--- config.mk ---
export PLATFORM = asap7
export DESIGN_NAME = wts_ram_arbiter_flat
export DESIGN_NICKNAME = d
export VERILOG_FILES = /design/src/rtl/wts_ram_arb_pkg.sv /design/src/rtl/wts_ram_arbiter_if.sv /design/src/rtl/wts_ram_arb_retire.sv /design/src/rtl/wts_ram_arbiter.sv /design/src/flat_wrapper.sv
export SDC_FILE = /design/constraint.sdc
export NUM_CORES = 1
export LEC_CHECK = 0
export BUFFER_PORTS_ARGS = -buffer_cell BUFx3_ASAP7_75t_R
export CAP_MARGIN = 20
export CORE_ASPECT_RATIO = 1.1
export CORE_MARGIN = 1
export CORE_UTILIZATION = 46
export CORNER = TC
export CTS_CLUSTER_DIAMETER = 15
export DETAILED_ROUTE_END_ITERATION = 8
export GPL_ROUTABILITY_DRIVEN = 0
export PLACE_DENSITY = 0.81
export SLEW_MARGIN = 20
export SYNTH_ARGS = -nofsm -noshare
export SYNTH_HDL_FRONTEND = slang
export SYNTH_SLANG_ARGS = --single-unit
--- constraint.sdc ---
# times in ps, capacitances in fF
create_clock -name clk -period 151 [get_ports clk]
set_input_delay 22.65 -clock clk [delete_from_list [all_inputs] [get_ports clk]]
set_output_delay 22.65 -clock clk [all_outputs]
set_load 1 [all_outputs]
--- src/rtl/wts_ram_arb_pkg.sv ---
// Shared widths, owner tags and constants for the wave-table RAM arbiter.
package wts_ram_arb_pkg;

   localparam int WTS_RAM_AW = 9;
   localparam int WTS_RAM_DW = 8;

   localparam logic [WTS_RAM_DW-1:0] WTS_OOR_DATA = 8'hFF;

   typedef enum logic [1:0] {
      OWN_NONE,
      OWN_CPU,
      OWN_WAV
   } owner_e;

endpackage

--- src/rtl/wts_ram_arbiter_if.sv ---
// Requester and RAM-port signals of the wave-table RAM arbiter.
// The arbiter uses the slave view; the requesters/RAM side uses the master view.
interface wts_ram_arbiter_if;
   import wts_ram_arb_pkg::*;

   logic                  cpu_req;
   logic                  cpu_we;
   logic [WTS_RAM_AW-1:0] cpu_a;
   logic [WTS_RAM_DW-1:0] cpu_d;
   logic                  cpu_ack;
   logic [WTS_RAM_DW-1:0] cpu_q;

   logic                  wav_req;
   logic [WTS_RAM_AW-1:0] wav_a;
   logic                  wav_ack;
   logic [WTS_RAM_DW-1:0] wav_q;

   logic                  sram_we;
   logic [WTS_RAM_AW-1:0] sram_a;
   logic [WTS_RAM_DW-1:0] sram_d;
   logic [WTS_RAM_DW-1:0] sram_q;

   modport slave (
      input  cpu_req, cpu_we, cpu_a, cpu_d, wav_req, wav_a, sram_q,
      output cpu_ack, cpu_q, wav_ack, wav_q, sram_we, sram_a, sram_d
   );

   modport master (
      output cpu_req, cpu_we, cpu_a, cpu_d, wav_req, wav_a, sram_q,
      input  cpu_ack, cpu_q, wav_ack, wav_q, sram_we, sram_a, sram_d
   );

endinterface

--- src/rtl/wts_ram_arb_retire.sv ---
// Owner-tag shift pipe: delays the tag of each issued read by STAGES cycles so
// that it emerges in the cycle the RAM returns that read's data.
module wts_ram_arb_retire
   import wts_ram_arb_pkg::*;
#(
   parameter int STAGES = 2
) (
   input  logic   clk,
   input  logic   reset,
   input  owner_e tag_own,
   input  logic   tag_oor,
   output owner_e cap_own,
   output logic   cap_oor
);

   owner_e own_pipe [STAGES];
   logic   oor_pipe [STAGES];

   always_ff @(posedge clk) begin
      if (reset) begin
         for (int i = 0; i < STAGES; i++) begin
            own_pipe[i] <= OWN_NONE;
            oor_pipe[i] <= 1'b0;
         end
      end else begin
         own_pipe[0] <= tag_own;
         oor_pipe[0] <= tag_oor;
         for (int i = 1; i < STAGES; i++) begin
            own_pipe[i] <= own_pipe[i-1];
            oor_pipe[i] <= oor_pipe[i-1];
         end
      end
   end

   assign cap_own = own_pipe[STAGES-1];
   assign cap_oor = oor_pipe[STAGES-1];

endmodule

--- src/rtl/wts_ram_arbiter.sv ---
// Shares the single-port wave-table RAM between the CPU and the wave fetcher.
// Build option: define WTS_RAM_ARBITER_ROUND_ROBIN_EN for alternating tie-break on contention.
module wts_ram_arbiter
   import wts_ram_arb_pkg::*;
#(
   parameter int RAM_WORDS    = 384,
   parameter int READ_LATENCY = 2
) (
   input  logic             clk,
   input  logic             reset,
   wts_ram_arbiter_if.slave bus
);

   logic                  busy_cpu, busy_wav;
   logic                  cpu_elig, wav_elig, wav_first;
   owner_e                grant;
   logic [WTS_RAM_AW-1:0] grant_a;
   logic                  grant_we, grant_oor;

   logic                  sram_we_p0;
   logic [WTS_RAM_AW-1:0] sram_a_p0;
   logic [WTS_RAM_DW-1:0] sram_d_p0;
   owner_e                iss_own_p0;
   logic                  iss_wr_p0, iss_oor_p0;

   owner_e                tag_own, cap_own;
   logic                  cap_oor;
   logic                  cpu_ack_r, wav_ack_r;
   logic [WTS_RAM_DW-1:0] cpu_q_r, wav_q_r;

`ifdef WTS_RAM_ARBITER_ROUND_ROBIN_EN
   logic rr_wav_next;

   // Pointer only moves on contended grants; it names who wins the next tie.
   always_ff @(posedge clk) begin
      if (reset)
         rr_wav_next <= 1'b1;
      else if (cpu_elig && wav_elig)
         rr_wav_next <= (grant == OWN_CPU);
   end

   assign wav_first = rr_wav_next;
`else
   assign wav_first = 1'b1;
`endif

   assign cpu_elig = bus.cpu_req && !busy_cpu;
   assign wav_elig = bus.wav_req && !busy_wav;

   always_comb begin
      grant = OWN_NONE;
      if (wav_elig && (!cpu_elig || wav_first))
         grant = OWN_WAV;
      else if (cpu_elig)
         grant = OWN_CPU;
   end

   assign grant_a   = (grant == OWN_WAV) ? bus.wav_a : bus.cpu_a;
   assign grant_we  = (grant == OWN_CPU) && bus.cpu_we;
   assign grant_oor = int'(grant_a) >= RAM_WORDS;

   // Issue stage: RAM port plus the owner of the access presented this cycle.
   always_ff @(posedge clk) begin
      if (reset) begin
         sram_we_p0 <= 1'b0;
         sram_a_p0  <= '0;
         sram_d_p0  <= '0;
         iss_own_p0 <= OWN_NONE;
         iss_wr_p0  <= 1'b0;
         iss_oor_p0 <= 1'b0;
      end else begin
         sram_we_p0 <= grant_we && !grant_oor;
         sram_a_p0  <= (grant != OWN_NONE) ? grant_a : '0;
         sram_d_p0  <= (grant_we && !grant_oor) ? bus.cpu_d : '0;
         iss_own_p0 <= grant;
         iss_wr_p0  <= grant_we;
         iss_oor_p0 <= grant_oor;
      end
   end

   // Busy stays set through the ack cycle so a req still high there is ignored.
   always_ff @(posedge clk) begin
      if (reset) begin
         busy_cpu <= 1'b0;
         busy_wav <= 1'b0;
      end else begin
         if (grant == OWN_CPU)
            busy_cpu <= 1'b1;
         else if (cpu_ack_r)
            busy_cpu <= 1'b0;
         if (grant == OWN_WAV)
            busy_wav <= 1'b1;
         else if (wav_ack_r)
            busy_wav <= 1'b0;
      end
   end

   assign tag_own = iss_wr_p0 ? OWN_NONE : iss_own_p0;

   wts_ram_arb_retire #(
      .STAGES (READ_LATENCY)
   ) u_retire (
      .clk     (clk),
      .reset   (reset),
      .tag_own (tag_own),
      .tag_oor (iss_oor_p0),
      .cap_own (cap_own),
      .cap_oor (cap_oor)
   );

   // Return stage: capture sram_q for the retiring read and pulse the owner's ack.
   always_ff @(posedge clk) begin
      if (reset) begin
         cpu_ack_r <= 1'b0;
         wav_ack_r <= 1'b0;
         cpu_q_r   <= '0;
         wav_q_r   <= '0;
      end else begin
         cpu_ack_r <= ((iss_own_p0 == OWN_CPU) && iss_wr_p0) || (cap_own == OWN_CPU);
         wav_ack_r <= (cap_own == OWN_WAV);
         if (cap_own == OWN_CPU)
            cpu_q_r <= cap_oor ? WTS_OOR_DATA : bus.sram_q;
         if (cap_own == OWN_WAV)
            wav_q_r <= cap_oor ? WTS_OOR_DATA : bus.sram_q;
      end
   end

   assign bus.sram_we = sram_we_p0;
   assign bus.sram_a  = sram_a_p0;
   assign bus.sram_d  = sram_d_p0;
   assign bus.cpu_ack = cpu_ack_r;
   assign bus.cpu_q   = cpu_q_r;
   assign bus.wav_ack = wav_ack_r;
   assign bus.wav_q   = wav_q_r;

endmodule

--- src/flat_wrapper.sv ---
// flat-port wrapper written by rule: the top's interface ports become plain ports
module wts_ram_arbiter_flat import wts_ram_arb_pkg::*;
#(
   parameter int RAM_WORDS    = 384,
   parameter int READ_LATENCY = 2
)
  (clk, reset, bus_cpu_req, bus_cpu_we, bus_cpu_a, bus_cpu_d, bus_wav_req, bus_wav_a, bus_sram_q, bus_cpu_ack, bus_cpu_q, bus_wav_ack, bus_wav_q, bus_sram_we, bus_sram_a, bus_sram_d);
  wts_ram_arbiter_if bus_i ();
  input  logic clk;
  input  logic reset;
  input wire logic [$bits(bus_i.cpu_req)-1:0] bus_cpu_req;
  input wire logic [$bits(bus_i.cpu_we)-1:0] bus_cpu_we;
  input wire logic [$bits(bus_i.cpu_a)-1:0] bus_cpu_a;
  input wire logic [$bits(bus_i.cpu_d)-1:0] bus_cpu_d;
  input wire logic [$bits(bus_i.wav_req)-1:0] bus_wav_req;
  input wire logic [$bits(bus_i.wav_a)-1:0] bus_wav_a;
  input wire logic [$bits(bus_i.sram_q)-1:0] bus_sram_q;
  output wire logic [$bits(bus_i.cpu_ack)-1:0] bus_cpu_ack;
  output wire logic [$bits(bus_i.cpu_q)-1:0] bus_cpu_q;
  output wire logic [$bits(bus_i.wav_ack)-1:0] bus_wav_ack;
  output wire logic [$bits(bus_i.wav_q)-1:0] bus_wav_q;
  output wire logic [$bits(bus_i.sram_we)-1:0] bus_sram_we;
  output wire logic [$bits(bus_i.sram_a)-1:0] bus_sram_a;
  output wire logic [$bits(bus_i.sram_d)-1:0] bus_sram_d;
  assign bus_i.cpu_req = bus_cpu_req;
  assign bus_i.cpu_we = bus_cpu_we;
  assign bus_i.cpu_a = bus_cpu_a;
  assign bus_i.cpu_d = bus_cpu_d;
  assign bus_i.wav_req = bus_wav_req;
  assign bus_i.wav_a = bus_wav_a;
  assign bus_i.sram_q = bus_sram_q;
  assign bus_cpu_ack = bus_i.cpu_ack;
  assign bus_cpu_q = bus_i.cpu_q;
  assign bus_wav_ack = bus_i.wav_ack;
  assign bus_wav_q = bus_i.wav_q;
  assign bus_sram_we = bus_i.sram_we;
  assign bus_sram_a = bus_i.sram_a;
  assign bus_sram_d = bus_i.sram_d;
  wts_ram_arbiter #(.RAM_WORDS(RAM_WORDS), .READ_LATENCY(READ_LATENCY)) u_core (.clk(clk), .reset(reset), .bus(bus_i));
endmodule
-- Word level (Yosys, flattened, before mapping)
Memories as Yosys holds them, arrays and structs flattened.
Cells that the tools add are included.
- order comparisons: 1
- mux-type cells: 16
- bitwise operators: 6
- equality and inequality tests: 5
- reduce and logical (&&, ||, !) cells: 14
- operator list (cell ; count):
    two-way mux 1 bit ; 10
    greater-or-equal comparator 9 bit (second input constant) ; 1
    two-way mux 9 bit ; 1
    two-way mux 2 bit ; 4
    two-way mux 8 bit ; 1
    equality test 2 x 1 -> 1 bit (second input constant) ; 3
    nonzero test 2 bit ; 3
    logical AND 1 bit ; 5
    equality test 2 bit (second input constant) ; 2
    OR 1 bit ; 4
    OR reduction 2 bit ; 2
    zero test 1 bit ; 3
    inverter 1 bit ; 2
    logical OR 1 bit ; 1
- output and inout port bits: 36
- logic and storage cells: 56
- memories kept: 2
- input port bits: 39
- RAM bits: 6
- register bits: 42
- memory list (memory ; depth ; width ; read ports ; clocked after Yosys merged registers in ; wr ports ; line ; RTL):
    u_core.u_retire.own_pipe ; 2 ; 2 ; 2 ; 0 ; 2 ; wts_ram_arb_retire.sv:16 ; owner_e own_pipe [STAGES];
    u_core.u_retire.oor_pipe ; 2 ; 1 ; 2 ; 0 ; 2 ; wts_ram_arb_retire.sv:17 ; logic oor_pipe [STAGES];

-- Logic depth before layout (Yosys ltp)
Gate-level depths: netlist of run 1.
- depth after elaboration: 11
- mapped depth: 4
- mapped depth without buffers: 3

-- Modules after synthesis
From an unflattened synthesis of run 1, not the netlist that was laid out.
- cells, all modules: 209
- area total of the unflattened synthesis: 28.314 um^2
- by module, submodules not included (module ; sequential area each (um^2) ; area an instance (um^2) ; cells an instance ; times used):
    wts_ram_arbiter ; 12.247 ; 25.515 ; 191 ; 1
    wts_ram_arb_retire ; 1.750 ; 2.799 ; 18 ; 1

-- Least setup slack after synthesis of run 1
No wires, ideal clock.
- kind: register to register
- from: reg u_core.busy_wav
- to: reg u_core.sram_d_p0[0], in the netlist u_core.bus.sram_d[0]
- required time: 133.3 ps
- clock period less this slack: 171.4 ps
- slack: -20.4 ps
- arrival: 153.7 ps
- setup time: 17.7 ps
- stages on the path, launching flop included: 4
- path buffers: 0
- path through: DFFHQNx1 > NAND2x1 > AND5x2 > AND2x2
- cells in the longest elaborated chain, start to end: 10
- elaborated cells between the ends (all ways): 12
- classes of those cells: 1 x order compare; 2 x eq/ne; 2 x mux; 1 x bitwise; 6 x reduce/logical
- ends and longest elaborated chain (what ; line ; RTL):
    from (decl) ; wts_ram_arbiter.sv:14 ; logic busy_cpu, busy_wav;
    from (signal assigned) ; wts_ram_arbiter.sv:85 ; busy_wav <= 1'b0;
    from (signal assigned) ; wts_ram_arbiter.sv:92 ; busy_wav <= 1'b1;
    from (signal assigned) ; wts_ram_arbiter.sv:94 ; busy_wav <= 1'b0;
    zero test 1 bit (*) ; wts_ram_arbiter.sv:48 ; assign wav_elig = bus.wav_req && !busy_wav;
    logical AND 1 bit (*) ; wts_ram_arbiter.sv:48 ;
    two-way mux 2 bit (*) ; wts_ram_arbiter.sv:52 ; if (wav_elig && (!cpu_elig || wav_first))
    equality test 2 bit ; wts_ram_arbiter.sv:58 ; assign grant_a = (grant == OWN_WAV) ? bus.wav_a : bus.cpu_a;
    two-way mux 9 bit ; wts_ram_arbiter.sv:58 ;
    greater-or-equal comparator 9 bit ; wts_ram_arbiter.sv:60 ; assign grant_oor = int'(grant_a) >= RAM_WORDS;
    zero test 1 bit ; wts_ram_arbiter.sv:74 ; sram_d_p0 <= (grant_we && !grant_oor) ? bus.cpu_d : '0;
    logical AND 1 bit (*) ; wts_ram_arbiter.sv:74 ;
    inverter 1 bit (no line) (*) ; -- ;
    OR reduction 2 bit (no line) (*) ; -- ;
    to (signal assigned) ; wts_ram_arbiter.sv:74 ;
    to (decl) ; wts_ram_arbiter.sv:22 ; logic [WTS_RAM_DW-1:0] sram_d_p0;
Every way passes the cells marked *; elsewhere a longest branch is shown, timed or not.
A chain may end at the register's enable or synchronous reset.

-- Worst setup path after layout of run 1
- from: reg u_core.busy_wav
- to: reg u_core.iss_wr_p0
- cells in the longest elaborated chain, start to end: 5
- ends and longest elaborated chain (what ; line ; RTL):
    zero test 1 bit ; wts_ram_arbiter.sv:48 ;
    logical AND 1 bit ; wts_ram_arbiter.sv:48 ;
    two-way mux 2 bit ; wts_ram_arbiter.sv:52 ;
    equality test 2 x 1 -> 1 bit ; wts_ram_arbiter.sv:59 ; assign grant_we = (grant == OWN_CPU) && bus.cpu_we;
    logical AND 1 bit ; wts_ram_arbiter.sv:59 ;
    to (signal assigned) ; wts_ram_arbiter.sv:76 ; iss_wr_p0 <= grant_we;
    to (decl) ; wts_ram_arbiter.sv:24 ; logic iss_wr_p0, iss_oor_p0;
Every way passes these cells.

==> results of run 1 <==
## cell usage after synthesis (2+ instances only)
library cell	instances	area share (%)
OA21x2	3	1.1
NAND2x1	2	0.64
DFFHQNx1	48	51
AND2x2	22	7.0
AO21x1	9	2.9
NOR2x1	6	1.9
INVx1	48	7.7
BUFx2	6	1.6
AOI211x1	16	10
BUFx6f	2	1.1
NAND2x2	2	1.1
AND4x1	16	6.0
AND3x1	14	4.5
## cells by family (layout without fill, tap and decap cells)
group                  after synthesis  in the layout
and+or+nand+nor                     64             65
buffers and inverters               59            202
DFF                                 48             48
AOI/OAI and AO/OA                   30             30
## per-layer routing
| metal | up-vias | GRT usage, % | share of wire, % |
|---|---|---|---|
| M1 | 927 | - | - |
| M2 | 1068 | 13.3 | 33 |
| M3 | 109 | 16.4 | 51 |
| M4 | 51 | 2.99 | 7.2 |
| M5 | 0 | 4.55 | 8.4 |
| M6 | 0 | 0 | 0 |
| M7 | - | 0 | 0 |
## state kept, by name, indices dropped and copies added (netlist names)
register	flops
u_core.busy_cpu	1
u_core.bus.cpu_q	8
u_core.bus.wav_ack	1
u_core.iss_own_p0	2
u_core.bus.sram_d	8
u_core.u_retire.own_pipe	4
u_core.u_retire.oor_pipe	2
u_core.iss_wr_p0	1
u_core.busy_wav	1
u_core.bus.sram_a	9
u_core.iss_oor_p0	1
u_core.bus.wav_q	8
u_core.bus.sram_we	1
u_core.bus.cpu_ack	1
## power breakdown
part	switching (mW)	internal (mW)	leakage (nW)
logic	0.0495	0.0802	31.7
registers	0.00630	0.392	10.6
clock network	0.118	0.0709	0.793
total	0.174	0.543	43.1
## final timing paths
kind                      from                        endpoint  slack [ps]  depth (start not counted)
max reg2reg    u_core.busy_wav                u_core.iss_wr_p0         -30                          4
max            u_core.busy_wav                u_core.iss_wr_p0         -30                          4
min reg2reg  u_core.iss_oor_p0  u_core.u_retire.oor_pipe[0][0]          45                          1
min                      reset               u_core.iss_oor_p0           6                          4
## area by class of cell
cell class / instances / area [um2]
clock buffer: 7 / 0.642
clock inverter: 1 / 0.0729
fill: 283 / 15.4
inverter: 50 / 2.26
multi-input combinational: 95 / 10.5
sequential: 48 / 14.0
tap: 58 / 1.69
timing repair buffer: 143 / 12.5
timing repair inverter: 1 / 0.0583
## critical path: stages, from the launching register on
cell      delay (ps)
DFFHQNx1          67
NAND2x1           25
BUFx6f            26
AND3x1            29
AND2x2            22
## what timing repair did
| item | in CTS | in global routing |
|---|---|---|
| endpoints found under the hold margin | 26 | 0 |
| gates resized for setup | 6 | 2 |
| setup buffers | 19 | 7 |
| endpoints found under the setup margin | 76 | 77 |
| hold buffers | 30 | 0 |
| pin swaps | 12 | 11 |
| cloned | 2 | 0 |
==> impl_results.md, run 1 <==
- Crit Path Class: reg2reg
- Adder-Cell Fraction of Synth Area: 0%
- Initial Util: 47.9%
- Netlist cell types: 20
- Compound-Gate Fraction of Synth Area: 15.1%
- Max Slew Vio Count: 0
- Crit end category: flip-flop
- Total track usage: 7.62%
- Hold Fails Final Rpt: 0
- Period utilization: 120%
- Total number of yosys warnings: 1
- First-pass GRT wire length: 911 um
- CP Launch Type: flip-flop
- Core ar.: roughly 57 um2
- Synthesized instance count: between 200 and 250
- Core Util, Final: between 70% and 80%
- VDD IR max: 4610 uV
- Status: complete, but fails checks
- HP Class: in2reg
- Final ANT Viol Nets: 0
- Layout Nets: ~380
- Largest net degree at the start of global routing: 23
- Max_slew headroom: 73.8%
- Root Driver: BUFx2
- Register clock-pin slew on the reported worst setup and hold paths: 42 ps
- Die X: approximately 9.4 um
- Grt ovf: 0
- Critical path peak fanout: 12
- Placed instance count: 337
- Post-synthesis simple-gate area fraction: 22.5%
- Register area share after synthesis: 51.2%
- Ys async rst share: 0%
- ANT cells: 0
- WL M2: 187 um
- Total power after layout: 717 uW
- Final worst path period need: 181 ps
- Most common cell after layout, fill and taps aside: BUFx3
- Leakage: 43.1 nW
- Largest family of logic cells by synthesized area: simple AND/OR/NAND/NOR gates
- Post-Syn Area: 27.3 um2
- Routed length per instance: 1.39 um
- M4 wire len: 40 um
- Worst hold margin: 5.58 ps
- 1st-iter DRT viols: 35
- Worst Max-Slew Pin Slew: about 84 ps
- HPWL Detailed: between 300 and 400 um
- Rows: 29
- Yosys reg bits: 48
- Post-Syn Nets: 240
- XOR/XNOR Fraction of Synth Area: 0%
- RSZ-0062 raised after global routing: true
- Avg Cell Area, Syn: 0.136 um2
- CTS max path bufs: 2
- Worst Path Required: between 150 and 200 ps
- CTS tree: built
- Post-Place Cell Area: approximately 36 um2
- F_max: approximately 5.5 GHz
- H-Tree Depth: 2
- Drt via density: 5.35
- Die area: 94.3 um2
- Area Overhead vs Synth: 52.5%
- Drt total wl: 559 um
- Buffers added on ports: 74
- Clock buffer count from CTS: 5
- Share of layout cells above drive strength 1: 53.3%
- Non-Filler Instances: 403
- Routed vias: 2155
- Pre-CTS setup slack: -28.4 ps
- Clock Skew: 4.37 ps
- Main flop type after synthesis: DFFHQNx1
- TNS Setup: -1220 ps
- M3 wire length: 283 um
- CTS Sinks: 48
- Data arrival, critical path: ~230 ps
- Die H: 10.1 um
- Failing checks: setup timing
- Top Ports: 75
- Post-route DRC: 0
- P per Cell Area: between 15000 and 20000 mW/mm2
- Final instance area: ~42 um2
- Max Cap Viol: 0
- Most frequent cells in the layout: BUFx3, DFFHQNx1, INVx1
- Final setup margin: -29.9 ps
- Final setup violation count: 77
- Number of global-route vias before repair: between 2k and 2.5k
- First-pass DRT Iterations: 4
- Clk Latency, worst-skew pair: 55 ps
No activity file was read; power rests on OpenSTA's default activity.
==> run 2: changes to the inputs <==
- SETUP_SLACK_MARGIN: not set -> 50.0
==> impl_results.md, run 2 (synthesis results as in run 1) <==
- Total power after layout: 760 uW (was 717 uW)
- Total track usage: 7.74% (was 7.62%)
- Clock Skew: 5.62 ps (was 4.37 ps)
- 1st-iter DRT viols: 16 (was 35)
- Crit path largest cell delay: 72 ps (was 67 ps)
- Final worst path period need: 179 ps (was 181 ps)
- Data arrival, critical path: 225 ps (was 226 ps)
- First-pass DRT Iterations: 3 (was 4)
- P per Cell Area: 18100 mW/mm2 (was 17200 mW/mm2)
- Final setup violation count: 75 (was 77)
- First-pass GRT wire length: 921 um (was 911 um)
- VDD IR max: 4800 uV (was 4610 uV)
- Clk Latency, worst-skew pair: 57 ps (was 55 ps)
- RSZ-0062 raised after global routing: true (unchanged)
- Most common cell after layout, fill and taps aside: BUFx3 (unchanged)
- Most frequent cells in the layout: BUFx3, INVx1, DFFHQNx1 (was BUFx3, DFFHQNx1, INVx1)
- Die H: 10.1 um (unchanged)
- Psw: 183 uW (was 174 uW)
- Buf+Inv Stages, Crit Path: 1 (unchanged)
- R2r endpoint: u_core.bus.sram_a[5] (was u_core.iss_wr_p0)
- Routed length per instance: 1.40 um (was 1.39 um)
- Placed instance count: 334 (was 337)
- Number of global-route vias before repair: 2175 (was 2211)
- Non-Filler Instances: 404 (was 403)
- Worst Path Required: 197 ps (was 196 ps)
- TNS Setup: -1293 ps (was -1220 ps)
- Status: complete, but fails checks (unchanged)
- Worst Max-Slew Pin Slew: 83.7 ps (was 84.0 ps)
- Top Ports: 75 (unchanged)
- Root Driver: BUFx2 (unchanged)
- Area of the multi-input gates: 10.4 um2 (was 10.5 um2)
- Worst hold margin: 3.46 ps (was 5.58 ps)
- Critical-path top delay cell: DFFHQNx1 (unchanged)
- Worst r2r src: u_core.busy_wav (unchanged)
- Post-Place Cell Area: 35.8 um2 (was 36.0 um2)
- Die area: 94.3 um2 (unchanged)
- Sequential Power Share: 52.4% (was 55.5%)
- Worst Hold Launch: reset (unchanged)
- Initial Util: 47.9% (unchanged)
- Fillers: 268 (was 283)
- F_max: 5.58 GHz (was 5.53 GHz)
- Comb pwr share: 16.7% (was 18.1%)
- Critical path peak fanout: 9 (was 12)
- ANT cells: 0 (unchanged)
- Register clock-pin slew on the reported worst setup and hold paths: 46 ps (was 42 ps)
- CTS max path bufs: 2 (unchanged)
- Top delay family on crit path: flip-flops (was simple AND/OR/NAND/NOR gates)
- Leakage: 43.8 nW (was 43.1 nW)
- Worst path cell trace: BUFx3 > AND3x1 > AO21x1 > AND2x2 (was NAND2x1 > BUFx6f > AND3x1 > AND2x2)
- Max reg flops: 9 (unchanged)
- HP Class: in2reg (unchanged)
- Drt total wl: 566 um (was 559 um)
- Pre-CTS setup slack: -26.9 ps (was -28.4 ps)
- Sequential cell area: 14.0 um2 (unchanged)
- CP Launch Type: flip-flop (unchanged)
- Rows: 29 (unchanged)
- Final setup margin: -28.3 ps (was -29.9 ps)
- Crit end category: flip-flop (unchanged)
- Crit Path Class: reg2reg (unchanged)
- Share of layout cells above drive strength 1: 53.2% (was 53.3%)
- Max Slew Vio Count: 0 (unchanged)
- Buffers added on ports: 74 (unchanged)
- Drt via density: 5.30 (was 5.35)
- CTS Sinks: 48 (unchanged)
- Period utilization: 119% (was 120%)
- Hold Fails Final Rpt: 0 (unchanged)
- Internal Power: 577 uW (was 543 uW)
- Max Cap Viol: 0 (unchanged)
- Die X: 9.35 um (unchanged)
- Clk pwr share: 30.9% (was 26.4%)
- Min-Delay Endpoint: u_core.iss_oor_p0 (unchanged)
- M2 Use GR: 13.1% (was 13.3%)
- Worst hold stages: 4 (unchanged)
- M4 Track Usage GR: 3.51% (was 2.99%)
- Clock buffer count from CTS: 5 (unchanged)
- CTS tree: built (unchanged)
- Max_slew headroom: 73.8% (about the same)
- Failing checks: setup timing (unchanged)
- Core ar.: 57.1 um2 (unchanged)
- Reg2Reg Setup Slack: -28 ps (was -30 ps)
- Reg2Reg Depth: 4 (unchanged)
- Sw Share: 24.1% (was 24.3%)
- H-Tree Depth: 2 (unchanged)
- Grt M3 use: 17.4% (was 16.4%)
- Largest net degree at the start of global routing: 23 (unchanged)
- HPWL Detailed: 388 um (was 393 um)
- Area Overhead vs Synth: 53.5% (was 52.5%)
- Grt ovf: 0 (unchanged)
- Layout Nets: 384 (was 383)
- Final instance area: 42.0 um2 (was 41.7 um2)
- Grt peak-use layer: M3 (unchanged)
- Core Util, Final: 73.5% (was 73.1%)
- Final ANT Viol Nets: 0 (unchanged)
- Post-route DRC: 0 (unchanged)
- Routed vias: 2143 (was 2155)
==> run 2: area by class of cell <==
| cell class | instances | share of cell area (%) |
|---|---|---|
| multi-input combinational | 95 | 24.9 |
| timing repair inverter | 2 | 0.313 |
| sequential | 48 | 33.4 |
| clock buffer | 6 | 1.91 |
| timing repair buffer | 143 | 29.6 |
| clock inverter | 2 | 0.452 |
| tap | 58 | 4.03 |
| inverter | 50 | 5.49 |
==> run 2: power groups by stage <==
stage	Combinational [mW]	Sequential (mW)	Clock, mW
2_1_floorplan	0.0580	0.415	0
3_3_place_gp	0.103	0.416	0
3_5_place_dp	0.103	0.416	0
4_1_cts	0.124	0.398	0.237
5_1_grt	0.133	0.399	0.246
6_report	0.127	0.398	0.235
==> run 2: how the worst max path moves through the flow <==
| stage | startpoint | end | cells past startpoint |
|---|---|---|---|
| after floorplan | u_core.busy_wav | u_core.bus.sram_d[0] | 3 |
| after global placement | u_core.busy_wav | u_core.bus.sram_d[5] | 3 |
| after detailed placement | u_core.busy_wav | u_core.bus.sram_d[6] | 3 |
| after CTS | u_core.busy_wav | u_core.bus.sram_a[6] | 4 |
| after global routing | u_core.busy_wav | u_core.bus.sram_a[0] | 4 |
| final | u_core.busy_wav | u_core.bus.sram_a[5] | 4 |
==> run 2: worst min-delay path: cells and delay by family <==
| kind | cells | cell delay [ps] |
|---|---|---|
| buffers and inverters | 3 | 40 |
| AOI/OAI and AO/OA | 1 | 18 |
==> run 2: metal layers <==
metal | part of all wire, % | routed length (um) | vias up
M1 | - | - | 929
M2 | 33 | 186 | 1030
M3 | 50 | 285 | 142
M4 | 10 | 58 | 42
M5 | 6.4 | 36 | 0
M6 | 0 | 0 | 0
M7 | 0 | 0 | -
==> run 2: what timing repair did <==
item                       CTS  global route
gates resized for setup      4             0
hold buffers                30             0
setup endpoints to repair   80            80
pin swaps                   16             2
setup buffers               19             8
hold endpoints to repair    26             0
cloned                       5             0
